### config.mk
export PLATFORM = ihp-sg13g2
export DESIGN_NAME = instr_fetch
export DESIGN_NICKNAME = d
export VERILOG_FILES = /design/src/rtl/kgp_fetch_pkg.sv /design/src/rtl/fetch_pc.sv /design/src/rtl/instr_fetch.sv
export SDC_FILE = /design/constraint.sdc
export NUM_CORES = 1
export LEC_CHECK = 0
export ABC_AREA = 1
export BUFFER_PORTS_ARGS = -buffer_cell sg13g2_buf_2
export CAP_MARGIN = 20
export CORE_ASPECT_RATIO = 2
export CORE_MARGIN = 20
export CORE_UTILIZATION = 25
export DETAILED_ROUTE_END_ITERATION = 16
export GPL_TIMING_DRIVEN = 0
export SYNTH_ARGS = -nofsm -noshare
export SYNTH_HDL_FRONTEND = slang
export SYNTH_SLANG_ARGS = --single-unit
### constraint.sdc
create_clock -name clk -period 2.71 [get_ports clk]
set_input_delay 0.542 -clock clk [delete_from_list [all_inputs] [get_ports clk]]
set_output_delay 0.542 -clock clk [all_outputs]
set_load 0.03 [all_outputs]
### src/rtl/kgp_fetch_pkg.sv
// Shared definitions for the KGP-RISC instruction fetch stage.
// The opcode field bounds are also used by the control decoder.
package kgp_fetch_pkg;
  localparam int INSTR_W    = 32;
  localparam int PC_STEP    = 4;
  localparam int OPCODE_MSB = 31;
  localparam int OPCODE_LSB = 28;

  typedef enum logic [1:0] {
    FETCH = 2'd0,  // request outstanding, output empty
    VALID = 2'd1,  // output register live
    DRAIN = 2'd2   // stale request outstanding after a redirect
  } fetch_state_e;

  // Program counter update selector driven by the fetch FSM.
  typedef enum logic [1:0] {
    PC_HOLD   = 2'd0,
    PC_INC    = 2'd1,
    PC_REDIR  = 2'd2,  // take redirect_pc directly
    PC_TARGET = 2'd3   // take the stored redirect target
  } pc_op_e;
endpackage

### src/rtl/fetch_pc.sv
// Program counter and pending-redirect target registers.
// Ports:
//   clk, rst        clock, async active-high reset
//   op              pc update select (hold / +4 / redirect / stored target)
//   tgt_we          capture redirect_pc into target
//   redirect_pc     redirect address, low two bits forced to zero
//   pc              current fetch address (always 4-aligned)
module fetch_pc
  import kgp_fetch_pkg::*;
#(
  parameter logic [31:0] RESET_PC = 32'h0000_0000
) (
  input  logic         clk,
  input  logic         rst,
  input  pc_op_e       op,
  input  logic         tgt_we,
  input  logic [31:0]  redirect_pc,
  output logic [31:0]  pc
);
  logic [31:0] target;
  logic [31:0] redir_aligned;

  assign redir_aligned = {redirect_pc[31:2], 2'b00};

  always_ff @(posedge clk or posedge rst) begin
    if (rst) begin
      pc     <= {RESET_PC[31:2], 2'b00};
      target <= '0;
    end else begin
      if (tgt_we) target <= redir_aligned;
      case (op)
        PC_INC:    pc <= pc + 32'(PC_STEP);  // wraps modulo 2^32
        PC_REDIR:  pc <= redir_aligned;
        PC_TARGET: pc <= target;
        default:   pc <= pc;
      endcase
    end
  end
endmodule

### src/rtl/instr_fetch.sv
// Instruction fetch stage: owns the PC, issues imem requests, and holds one
// returned instruction for decode under a valid/stall handshake. Redirects
// flush the output; an in-flight response at redirect time is drained.
// Ports:
//   clk, rst                  clock, async active-high reset
//   imem_req/addr             request to instruction memory (addr = pc)
//   imem_ack/rdata            one-cycle response strobe and data
//   stall                     decode cannot accept this cycle
//   redirect_valid/pc         branch/jump redirect pulse and target
//   instr_valid/instr/opcode/instr_pc  registered output to decode
module instr_fetch
  import kgp_fetch_pkg::*;
#(
  parameter logic [31:0] RESET_PC = 32'h0000_0000
) (
  input  logic                clk,
  input  logic                rst,
  output logic                imem_req,
  output logic [31:0]         imem_addr,
  input  logic                imem_ack,
  input  logic [INSTR_W-1:0]  imem_rdata,
  input  logic                stall,
  input  logic                redirect_valid,
  input  logic [31:0]         redirect_pc,
  output logic                instr_valid,
  output logic [INSTR_W-1:0]  instr,
  output logic [3:0]          opcode,
  output logic [31:0]         instr_pc
);
  fetch_state_e state, state_n;
  pc_op_e       pc_op;
  logic         tgt_we;
  logic         load;
  logic [31:0]  pc;

  fetch_pc #(.RESET_PC(RESET_PC)) u_pc (
    .clk         (clk),
    .rst         (rst),
    .op          (pc_op),
    .tgt_we      (tgt_we),
    .redirect_pc (redirect_pc),
    .pc          (pc)
  );

  // A held instruction blocks further fetch while decode stalls; the
  // request is also suppressed while reset is asserted.
  assign imem_req    = !rst && ((state != VALID) || !stall);
  assign imem_addr   = pc;
  assign instr_valid = (state == VALID);

  always_comb begin
    state_n = state;
    pc_op   = PC_HOLD;
    tgt_we  = 1'b0;
    load    = 1'b0;
    case (state)
      FETCH, VALID: begin
        if (redirect_valid) begin
          // An un-acked request must finish at its original address.
          if (imem_req && !imem_ack) begin
            tgt_we  = 1'b1;
            state_n = DRAIN;
          end else begin
            pc_op   = PC_REDIR;
            state_n = FETCH;
          end
        end else if (state == VALID && stall) begin
          state_n = VALID;
        end else if (imem_ack) begin
          load    = 1'b1;
          pc_op   = PC_INC;
          state_n = VALID;
        end else begin
          state_n = FETCH;
        end
      end
      DRAIN: begin
        if (redirect_valid) begin
          tgt_we = 1'b1;
          if (imem_ack) begin
            pc_op   = PC_REDIR;  // newest redirect wins
            state_n = FETCH;
          end
        end else if (imem_ack) begin
          pc_op   = PC_TARGET;
          state_n = FETCH;
        end
      end
      default: state_n = FETCH;
    endcase
  end

  always_ff @(posedge clk or posedge rst) begin
    if (rst) begin
      state    <= FETCH;
      instr    <= '0;
      opcode   <= '0;
      instr_pc <= '0;
    end else begin
      state <= state_n;
      if (load) begin
        instr    <= imem_rdata;
        opcode   <= imem_rdata[OPCODE_MSB:OPCODE_LSB];
        instr_pc <= pc;
      end
    end
  end
endmodule

==> results.md, run 1 <==
* Status: complete, but fails checks
* Failing checks: max-fanout violations
* Routed Antenna Nets at 0
* Initial antenna violation count at 0
* First-pass GRT wire length at 40600 um
* Final Critical Period at 2.54 ns
* Htree depth at 5
* Yosys warns at 1
* Die height at 323 um
* Core Util, Final at 36.0%
* Number of fill cells at 2491
* Worst-Skew Late Latency at 0.29 ns
* Rel. slew slack at 86.4%
* Cell Area, Synth at 0.0100 mm2
* Vias in the first global route at 4964
* CP top delay family: simple AND/OR/NAND/NOR gates
* Total area of sequential cells at 0.00608 mm2
* Skew final at 0.00749 ns
* Critical path class: flop to flop
* Die X at 181 um
* DRC viols at 0
* Total Power at 8.20 mW
* CTS tree: done
* Multi-input logic area at 0.00335 mm2
* Clock sinks at 124
* Max-fanout violation count at 1
* Worst setup SP type: flop
* DP HPWL at 22400 um
* Pre-CTS WS at -0.221 ns
* Crit-path max FO at 6
* Slowest cell on crit path: dfrbpq_2
* Cell area after layout at 0.0142 mm2
* Sequential area share after synthesis at 60.8%
* Library cells used by synthesis at 23
* Clock buffer depth at 3
* Slew @ Worst Pin at 0.341 ns
* Num ports at 171
* Arrival time worst endpoint at 2.69 ns
* Internal Pwr Total at 6.26 mW
* Critical path buffers and inverters at 5
* Crit end category: flop
* Synth top area share at 60.8%
* Diodes inserted at 0
* Pwr dens at 577 mW/mm2
* Leading area contributor after synthesis: dfrbpq_1
* Core Region at 0.0395 mm2
* Final setup viols at 0
* Crit path cell chain: nand2_2 > nor3_2 > nand4_1 > buf_2 > nor3_2 > nand4_1 > buf_4 > nor3_2 > nand4_1 > buf_4 > nor3_2 > nand4_1 > buf_2 > nor3_2 > buf_1 > nand2_1 > nand2_1 > nand3_1 > a22oi_1
* RePlAce Congestion at 0.529
* Max IR drop VDD at 6.19 mV
* Clock power share at 42.4%
* Sw Pwr at 1.94 mW
* Vias/cell at 6.05
* Cell Rows at 74
* Final Slew Violations at 0
* Initial DRC count at 185
* Layout area overhead at 42.3%
* Via count at 4764
* # Max-Cap Violations at 0
* Dominant cells by area after synthesis: dfrbpq_1, mux2_1, nand2_1, a221oi_1, a22oi_1
* Final Net Count at 855
* Die ar. at 0.0586 mm2
* Layout cell share with drive strength beyond 1 at 30.1%
* Num tapcells at 0
* Worst hold margin at 0.282 ns
* Slowest cell delay on critical path at 0.21 ns
* Pin count of the biggest net entering global routing at 17
* WP data required at 2.86 ns
* GR Overflow Total at 0
* Fmax achieved at 394 MHz
* Post-Syn Instances at 506
* Root Buffer: buf_16
* PortBufs at 164
* Power share of the sequential group at 40.5%
* Post-DP Area at 0.0119 mm2
* Seq cells post-synth at 124
* Most repeated library cell on the critical path: nor3_2
* CTS clk-pin slew, worst paths at 0.02 ns
* Drt first pass iters at 4
* Final Cycle Share at 93.8%
* Mean Syn Cell Area at 19.8 um2
* Post-Route WL at 28400 um
* Combinational power share at 17.1%
* Worst hold path class: flop to flop
* Final Hold Viols at 0
* Worst setup margin at 0.169 ns
* Routed len/inst at 36.1 um
* Initial core utilization at 25.3%
* GRT Total Usage at 6.54%
* P_leak at 1690 nW
* Total CTS buffers at 49
* Sw frac at 23.6%
-- stage by stage --
step / setup TNS, ns / std cells
after floorplan: 0 / 509
after global placement: -0.597 / 673
after detailed placement: -0.843 / 721
after CTS: 0 / 778
after global routing: -0.0493 / 788
final: 0 / 788
-- cells in the mapped netlist (all sizes together) --
cell type,n
a21oi,11
nor2,20
tielo,1
buf,37
xnor2,1
nor3,10
a22oi,29
a221oi,26
nand4,7
nor2b,1
inv,49
dfrbpq,124
nand3,26
o21ai,33
mux2,63
nand2,68
-- placed cells by master, fill, tap and decap left out --
| cell | instances |
|---|---|
| inv_1 | 46 |
| nor3_2 | 5 |
| nand2_1 | 67 |
| xnor2_1 | 1 |
| a21oi_2 | 2 |
| buf_1 | 93 |
| tielo | 4 |
| o21ai_1 | 33 |
| mux2_2 | 1 |
| a221oi_1 | 26 |
| a22oi_1 | 29 |
| inv_4 | 1 |
| inv_2 | 6 |
| nor3_1 | 5 |
| buf_16 | 49 |
| nor2_1 | 20 |
| nand4_1 | 7 |
| dfrbpq_1 | 122 |
| dfrbpq_2 | 2 |
| nand3_1 | 26 |
| a21oi_1 | 9 |
| mux2_1 | 62 |
| nor2b_1 | 1 |
| nand2_2 | 1 |
| buf_2 | 166 |
| buf_4 | 4 |
-- final timing paths --
kind / start / endpoint / slack [ns] / cells past startpoint
worst min-delay path: instr_pc[9] / instr_pc[9] / 0.28 / 2
max in group asynchronous: rst / u_pc.target[2] / 1.42 / 5
worst min register to register: instr_pc[9] / instr_pc[9] / 0.28 / 2
worst max-delay path: u_pc.pc[3] / u_pc.pc[28] / 0.17 / 19
worst max register to register: u_pc.pc[3] / u_pc.pc[28] / 0.17 / 19
min in group asynchronous: rst / u_pc.pc[27] / 0.67 / 3
-- worst min-delay path: cells and delay by family, from the launching register on --
| kind | cells | cell delay [ns] |
|---|---|---|
| and+or+nand+nor | 1 | 0.04 |
| DFF | 1 | 0.17 |
| AOI/OAI and AO/OA | 1 | 0.04 |
-- sequential cells by signal (all words and copies together) (netlist names) --
name / flops
instr: 32
instr_pc: 30
state: 2
u_pc.pc: 30
u_pc.target: 30
-- cells by family (layout without fill, tap and decap cells) --
kind of cell              Yosys count  after routing  synth area share [%]
DFF                               124            124                  60.8
buffers and inverters              86            365                  5.64
muxes                              63             63                  11.5
other                               1              4                0.0726
AOI/OAI and AO/OA                  99             99                  11.0
xor gates and xnor gates            1              1                 0.145
and+or+nand+nor                   132            132                  10.9
-- timing repair --
item	4_1_cts	5_1_grt
pin swaps	2	6
hold buffers	0	0
setup buffers	4	10
resized for setup	0	2
setup endpoints to repair	6	6
-- area by class of cell --
| class | instances | share of cell area (%) |
|---|---|---|
| buffer | 37 | 1.99 |
| clock buffer | 49 | 15.6 |
| clock inverter | 4 | 0.153 |
| inverter | 49 | 1.99 |
| multi-input combinational | 295 | 23.6 |
| sequential | 124 | 42.7 |
| tie | 4 | 0.204 |
| timing repair buffer | 226 | 13.7 |
-- power groups by stage --
stage	Sequential, mW	Combinational, mW	Clock [mW]
after CTS	3.32	1.42	3.51
after detailed placement	3.33	1.41	0
after floorplan	3.65	0.508	0
after global placement	3.33	1.37	0
final	3.32	1.40	3.48
after global routing	3.37	1.52	3.61
-- routing by layer --
metal | vias up | track usage (%) | routed length [um]
Metal1 | 2443 | - | -
Metal2 | 2266 | 17.6 | 16100
Metal3 | 55 | 9.55 | 12100
Metal4 | 0 | 0 | 265
Metal5 | - | 0 | 0
Power figures use the tool's default switching activity.
==> inputs of run 2 (changes only) <==
Settings changed: ABC_AREA 1 to unset.
==> results.md, run 2 <==
* Simple-gate share of the synthesized area at 13.3%
* Drt first pass iters at 4
* Power share of the sequential group at 40.3%
* Final Hold Viols at 0
* Num tapcells at 0
* Combinational power share at 15.9%
* CTS tree: done
* PortBufs at 164
* Library cells used by synthesis at 35
* WP data required at 2.86 ns
* Final Net Count at 911
* Leading area contributor after synthesis: dfrbpq_1
* Top-count cell post-synth: dfrbpq_1
* Internal Pwr Total at 6.14 mW
* Max IR drop VDD at 7.70 mV
* Dominant cells by area after synthesis: dfrbpq_1, mux2_1, a221oi_1, o21ai_1, a22oi_1
* Fmax achieved at 447 MHz
* Sw Pwr at 1.78 mW
* Initial core utilization at 25.4%
* Max reg flops at 32
* Critical path buffers and inverters at 7
* First-pass GRT wire length at 46800 um
* Post-synthesis xor/xnor area fraction at 0.260%
* Rel. slew slack at 83.6%
* Pin count of the biggest net entering global routing at 17
* P_leak at 1920 nW
* Dpl cells at 791
* Via count at 5743
* Mean Syn Cell Area at 19.7 um2
* Root Buffer: buf_16
* Failing checks: max-fanout violations
* Leading cell type in the layout, fill and taps excluded: buf_2
* Final setup viols at 0
* Vias in the first global route at 5642
* Slew @ Worst Pin at 0.411 ns
* Hold path depth at 2
* Routed Antenna Nets at 0
* Pwr dens at 516 mW/mm2
* Arrival time worst endpoint at 2.39 ns
* Largest family of logic cells by synthesized area: simple AND/OR/NAND/NOR gates
* Setup bufs post-CTS at 0
* Compound-Gate Fraction of Synth Area at 12.2%
* Slowest cell on crit path: buf_1
* Status: complete, but fails checks
* Max-fanout violation count at 1
* Sw frac at 22.5%
* Num ports at 171
* RSZ-0062 raised after global routing: no
* Finished Layout Cells at 844
* Critical path class: input port to flop
* Cell Rows at 78
* CP top delay family: buffers and inverters
* Htree depth at 5
* Cts hold-fix bufs at 0
* Clock buffer depth at 3
* Core Region at 0.0440 mm2
* Routed len/inst at 39.4 um
* Prevailing post-synth register cell: dfrbpq_1
* Fin Setup TNS at 0 ns
* Commonest cells after routing, fill and taps aside: buf_2, dfrbpq_1, buf_1
* Slowest cell delay on critical path at 0.27 ns
* Largest Register: instr
* Final Cycle Share at 82.6%
* # Max-Cap Violations at 0
* Initial DRC count at 417
* Worst hold path class: flop to flop
* Die height at 339 um
* Worst setup SP type: input port
* Crit path cell chain: buf_2 > nand2b_1 > buf_4 > buf_1 > nor2_2 > buf_2 > buf_1 > buf_1 > buf_1 > a22oi_1 > a22oi_1
* R2R Setup Slk at 0.52 ns
* DRC viols at 0
* Crit end category: flop
* # resized after CTS at 0
* Yosys warns at 1
* Most repeated library cell on the critical path: buf_1
* Synth top area share at 54.3%
* Cell Area, Synth at 0.0112 mm2
* Seq cells post-synth at 124
* Post-Syn Instances at 568
* Multiplexer share of the synthesized area at 13.1%
* Layout area overhead at 37.2%
* Total CTS buffers at 49
* Clock power share at 43.8%
* Post-Route WL at 33200 um
* Worst-Skew Late Latency at 0.29 ns
* Vias/cell at 6.80
* Final Slew Violations at 0
* Initial antenna violation count at 0
* RePlAce Congestion at 0.519
* Die ar. at 0.0643 mm2
* Hold Path Origin: instr_pc[28]
* RR Startpoint: state[1]
* Final Critical Period at 2.24 ns
* Die X at 190 um
* Layout cell share with drive strength beyond 1 at 29.9%
* R2r endpoint: u_pc.pc[2]
* DP HPWL at 26900 um
* Worst hold endpoint: instr_pc[28]
* Clock sinks at 124
* FF-to-FF path depth at 11
* GR Overflow Total at 0
* Crit-path max FO at 8
* Skew final at 0.00892 ns
* Sequential area share after synthesis at 54.3%
* GRT Total Usage at 6.87%
* Diodes inserted at 0
* Post-synth top cells: dfrbpq_1, mux2_1, nand2_1, o21ai_1
* CTS clk-pin slew, worst paths at 0.02 ns
## run 2: changes by cell type in the layout (fill, tap and decap cells not counted), moves of 11 or more
cell	delta
and2_1	+17
buf_8	+11
inv_1	-28
mux2_1	+19
nand2_1	-27
## run 2: area by class of cell
cell class | instances | area (um2)
fillers | 2803 | 28700
flip-flops and latches | 124 | 6070
multi-input cells | 371 | 4360
clock buffers | 49 | 2220
repair buffers | 220 | 1890
plain buffers | 56 | 657
inverters | 16 | 90.7
tie cells | 4 | 29.0
clock inverters | 4 | 21.8
## run 2: worst reg2reg max path: stages, from the launching register on
cell	delay (ns)
dfrbpq_1	0.21
buf_8	0.09
buf_1	0.16
nor2b_1	0.08
o21ai_1	0.10
buf_4	0.13
buf_1	0.21
nand2_1	0.33
buf_8	0.17
buf_1	0.20
o21ai_1	0.14
nand3_1	0.20
## run 2: how the worst max path moves through the flow
stage                         startpoint           to  cells after the start
after floorplan                      rst     instr[0]                      1
after global placement               rst    instr[23]                      2
after detailed placement  redirect_valid   u_pc.pc[7]                     11
after CTS                 redirect_valid  u_pc.pc[17]                     11
after global routing      redirect_valid  u_pc.pc[17]                     11
final                     redirect_valid  u_pc.pc[17]                     11
## run 2: power groups by stage
stage	registers (mW)	logic, mW	clock network, mW
finish	3.20	1.26	3.47
detailed placement	3.21	1.27	0
floorplan	3.46	0.485	0
CTS	3.20	1.28	3.50
global placement	3.21	1.23	0
global route	3.23	1.35	3.59
## run 2: logic make-up after synthesis
logic type      after synthesis
simple gates                164
compound gates              124
flops                       124
mux                          81
buf+inv                      72
xor+xnor                      2
other cells                   1
## run 2: metrics by stage
stage               instance area, um2  setup slack, ns  hold slack (ns)  utilization, %  power, mW
finish                           15300            0.473            0.280            34.9       7.92
global route                     15300            0.401            0.289            34.9       8.18
CTS                              15300            0.527            0.276            34.9       7.97
detailed placement               13100            0.206            0.277            29.8       4.48
global placement                 12700            0.290            0.273            28.9       4.43
floorplan                        11200            0.873            0.266               -       3.94
## run 2: layer usage
metal | wire, um | vias up | track usage (%) | part of all wire [%]
Metal4 | 3160 | 0 | 1.06 | 9.5
Metal2 | 16800 | 2701 | 17.8 | 51
Metal5 | 0 | - | 0 | 0
Metal3 | 13300 | 323 | 9.59 | 40
Metal1 | - | 2719 | - | -
==> inputs of run 3 (changes only) <==
Clock period 2.71 ns to 1.95 ns, I/O delays scaled along.
==> results.md, run 3 (synthesis gave the netlist of run 2 again) <==
* Status: complete, but fails checks
* Failing checks: max-fanout violations
* Crit end category: flop
* Pwr dens at 715 mW/mm2
* Max IR drop VDD at 10.4 mV
* Clock sinks at 124
* Routed Antenna Nets at 0
* Final Slew Violations at 0
* Pin count of the biggest net entering global routing at 17
* P_leak at 1910 nW
* Rel. slew slack at 84.2%
* Core Region at 0.0440 mm2
* Worst hold path class: input port to flop
* Initial DRC count at 436
* CTS clk-pin slew, worst paths at 0.02 ns
* # Max-Cap Violations at 0
* Dpl cells at 791
* Cell Rows at 78
* Arrival time worst endpoint at 1.99 ns
* First-pass GRT wire length at 46800 um
* Layout area overhead at 37.9%
* Die height at 339 um
* Max reg flops at 32
* RePlAce Congestion at 0.519
* Die X at 190 um
* Largest Register: instr
* Final Net Count at 916
* Layout cell share with drive strength beyond 1 at 31.6%
* PortBufs at 164
* Root Buffer: buf_16
* Critical path class: input port to flop
* Htree depth at 5
* Num tapcells at 0
* Number of fill cells at 2791
* Final Hold Viols at 0
* Worst-Skew Late Latency at 0.29 ns
* Initial core utilization at 25.4%
* GR Overflow Total at 0
* Max-fanout violation count at 1
* Clock buffer depth at 3
* CTS tree: done
* GRT Total Usage at 6.87%
* Diodes inserted at 0
* Leading cell type in the layout, fill and taps excluded: buf_2
* Commonest cells after routing, fill and taps aside: buf_2, dfrbpq_1, mux2_1
* Final setup viols at 0
* Fin Setup TNS at 0 ns
* Cts hold-fix bufs at 0
* Die ar. at 0.0643 mm2
* Finished Layout Cells at 849
* Worst setup SP type: input port
* Vias in the first global route at 5644
* Num ports at 171
* Via count at 5714
* Total CTS buffers at 49
* Final Cycle Share at 95.2%
* Initial antenna violation count at 0
* Vias/cell at 6.73
* Crit-path max FO at 8
* Final Critical Period at 1.86 ns
* Fmax achieved at 539 MHz
* DRC viols at 0
* Skew final at 0.00964 ns
* Slew @ Worst Pin at 0.397 ns
* Routed len/inst at 39.1 um
* DP HPWL at 26900 um
* Worst hold margin at 0.268 ns
* Drt first pass iters at 4
* WP data required at 2.09 ns
* RSZ-0062 raised after global routing: no
* Post-Route WL at 33200 um
## run 3: cell count changes in the layout (fill, tap and decap cells not counted), sizes merged
cell	previous run	this run
buf	325	330
## run 3: per-layer routing
metal   vias to the layer above  part of all wire [%]  routed length [um]  global-route usage (%)
Metal2                     2695                    50               16800                    17.9
Metal1                     2722                     -                   -                       -
Metal4                        2                   9.5                3170                    1.06
Metal3                      295                    40               13300                    9.59
Metal5                        -                 0.024                   8                       0
## run 3: where the power goes
part           internal [mW]  switching (mW)
registers               4.19           0.251
logic                  0.715            1.04
clock network           3.64            1.19
total                   8.54            2.48
## run 3: layout make-up
class	instances	area (um2)	area share [%]
flip-flops and latches	124	6070	39.4
multi-input cells	371	4360	28.3
clock buffers	49	2220	14.4
repair buffers	225	1960	12.7
plain buffers	56	657	4.26
inverters	16	90.7	0.588
tie cells	4	29.0	0.188
clock inverters	4	21.8	0.141
## run 3: per-stage QoR
stage	power [mW]	setup slack [ns]	util, %	cell area [um2]
3_5_place_dp	6.23	-0.402	29.8	13100
2_1_floorplan	5.48	0.265	-	11200
4_1_cts	11.1	0.0300	34.9	15400
3_3_place_gp	6.16	-0.318	28.9	12700
6_report	11.0	0.0940	35.0	15400
5_1_grt	11.4	0.00111	35.0	15400
## run 3: path summary, 6_finish.rpt
path | from | endpoint | slack [ns] | cells after the start
max | redirect_valid | u_pc.pc[7] | 0.09 | 11
min | imem_ack | state[1] | 0.27 | 2
max reg2reg | state[1] | u_pc.pc[7] | 0.10 | 13
min reg2reg | instr_pc[28] | instr_pc[28] | 0.28 | 2
max in group asynchronous | rst | u_pc.target[20] | 0.74 | 6
min in group asynchronous | rst | u_pc.target[7] | 0.65 | 4
## run 3: timing repair
item	4_1_cts	5_1_grt
pin swaps	0	2
resized for setup	6	9
setup buffers	0	5
endpoints found under the setup margin	26	49
## run 3: worst max-delay path, stage by stage
cell and delay (ns):
buf_2 0.09, nand2b_1 0.11, buf_4 0.10, buf_1 0.17, nor2_2 0.20, buf_2 0.17
buf_2 0.18, buf_1 0.14, buf_2 0.18, nand2_1 0.09, a221oi_1 0.17
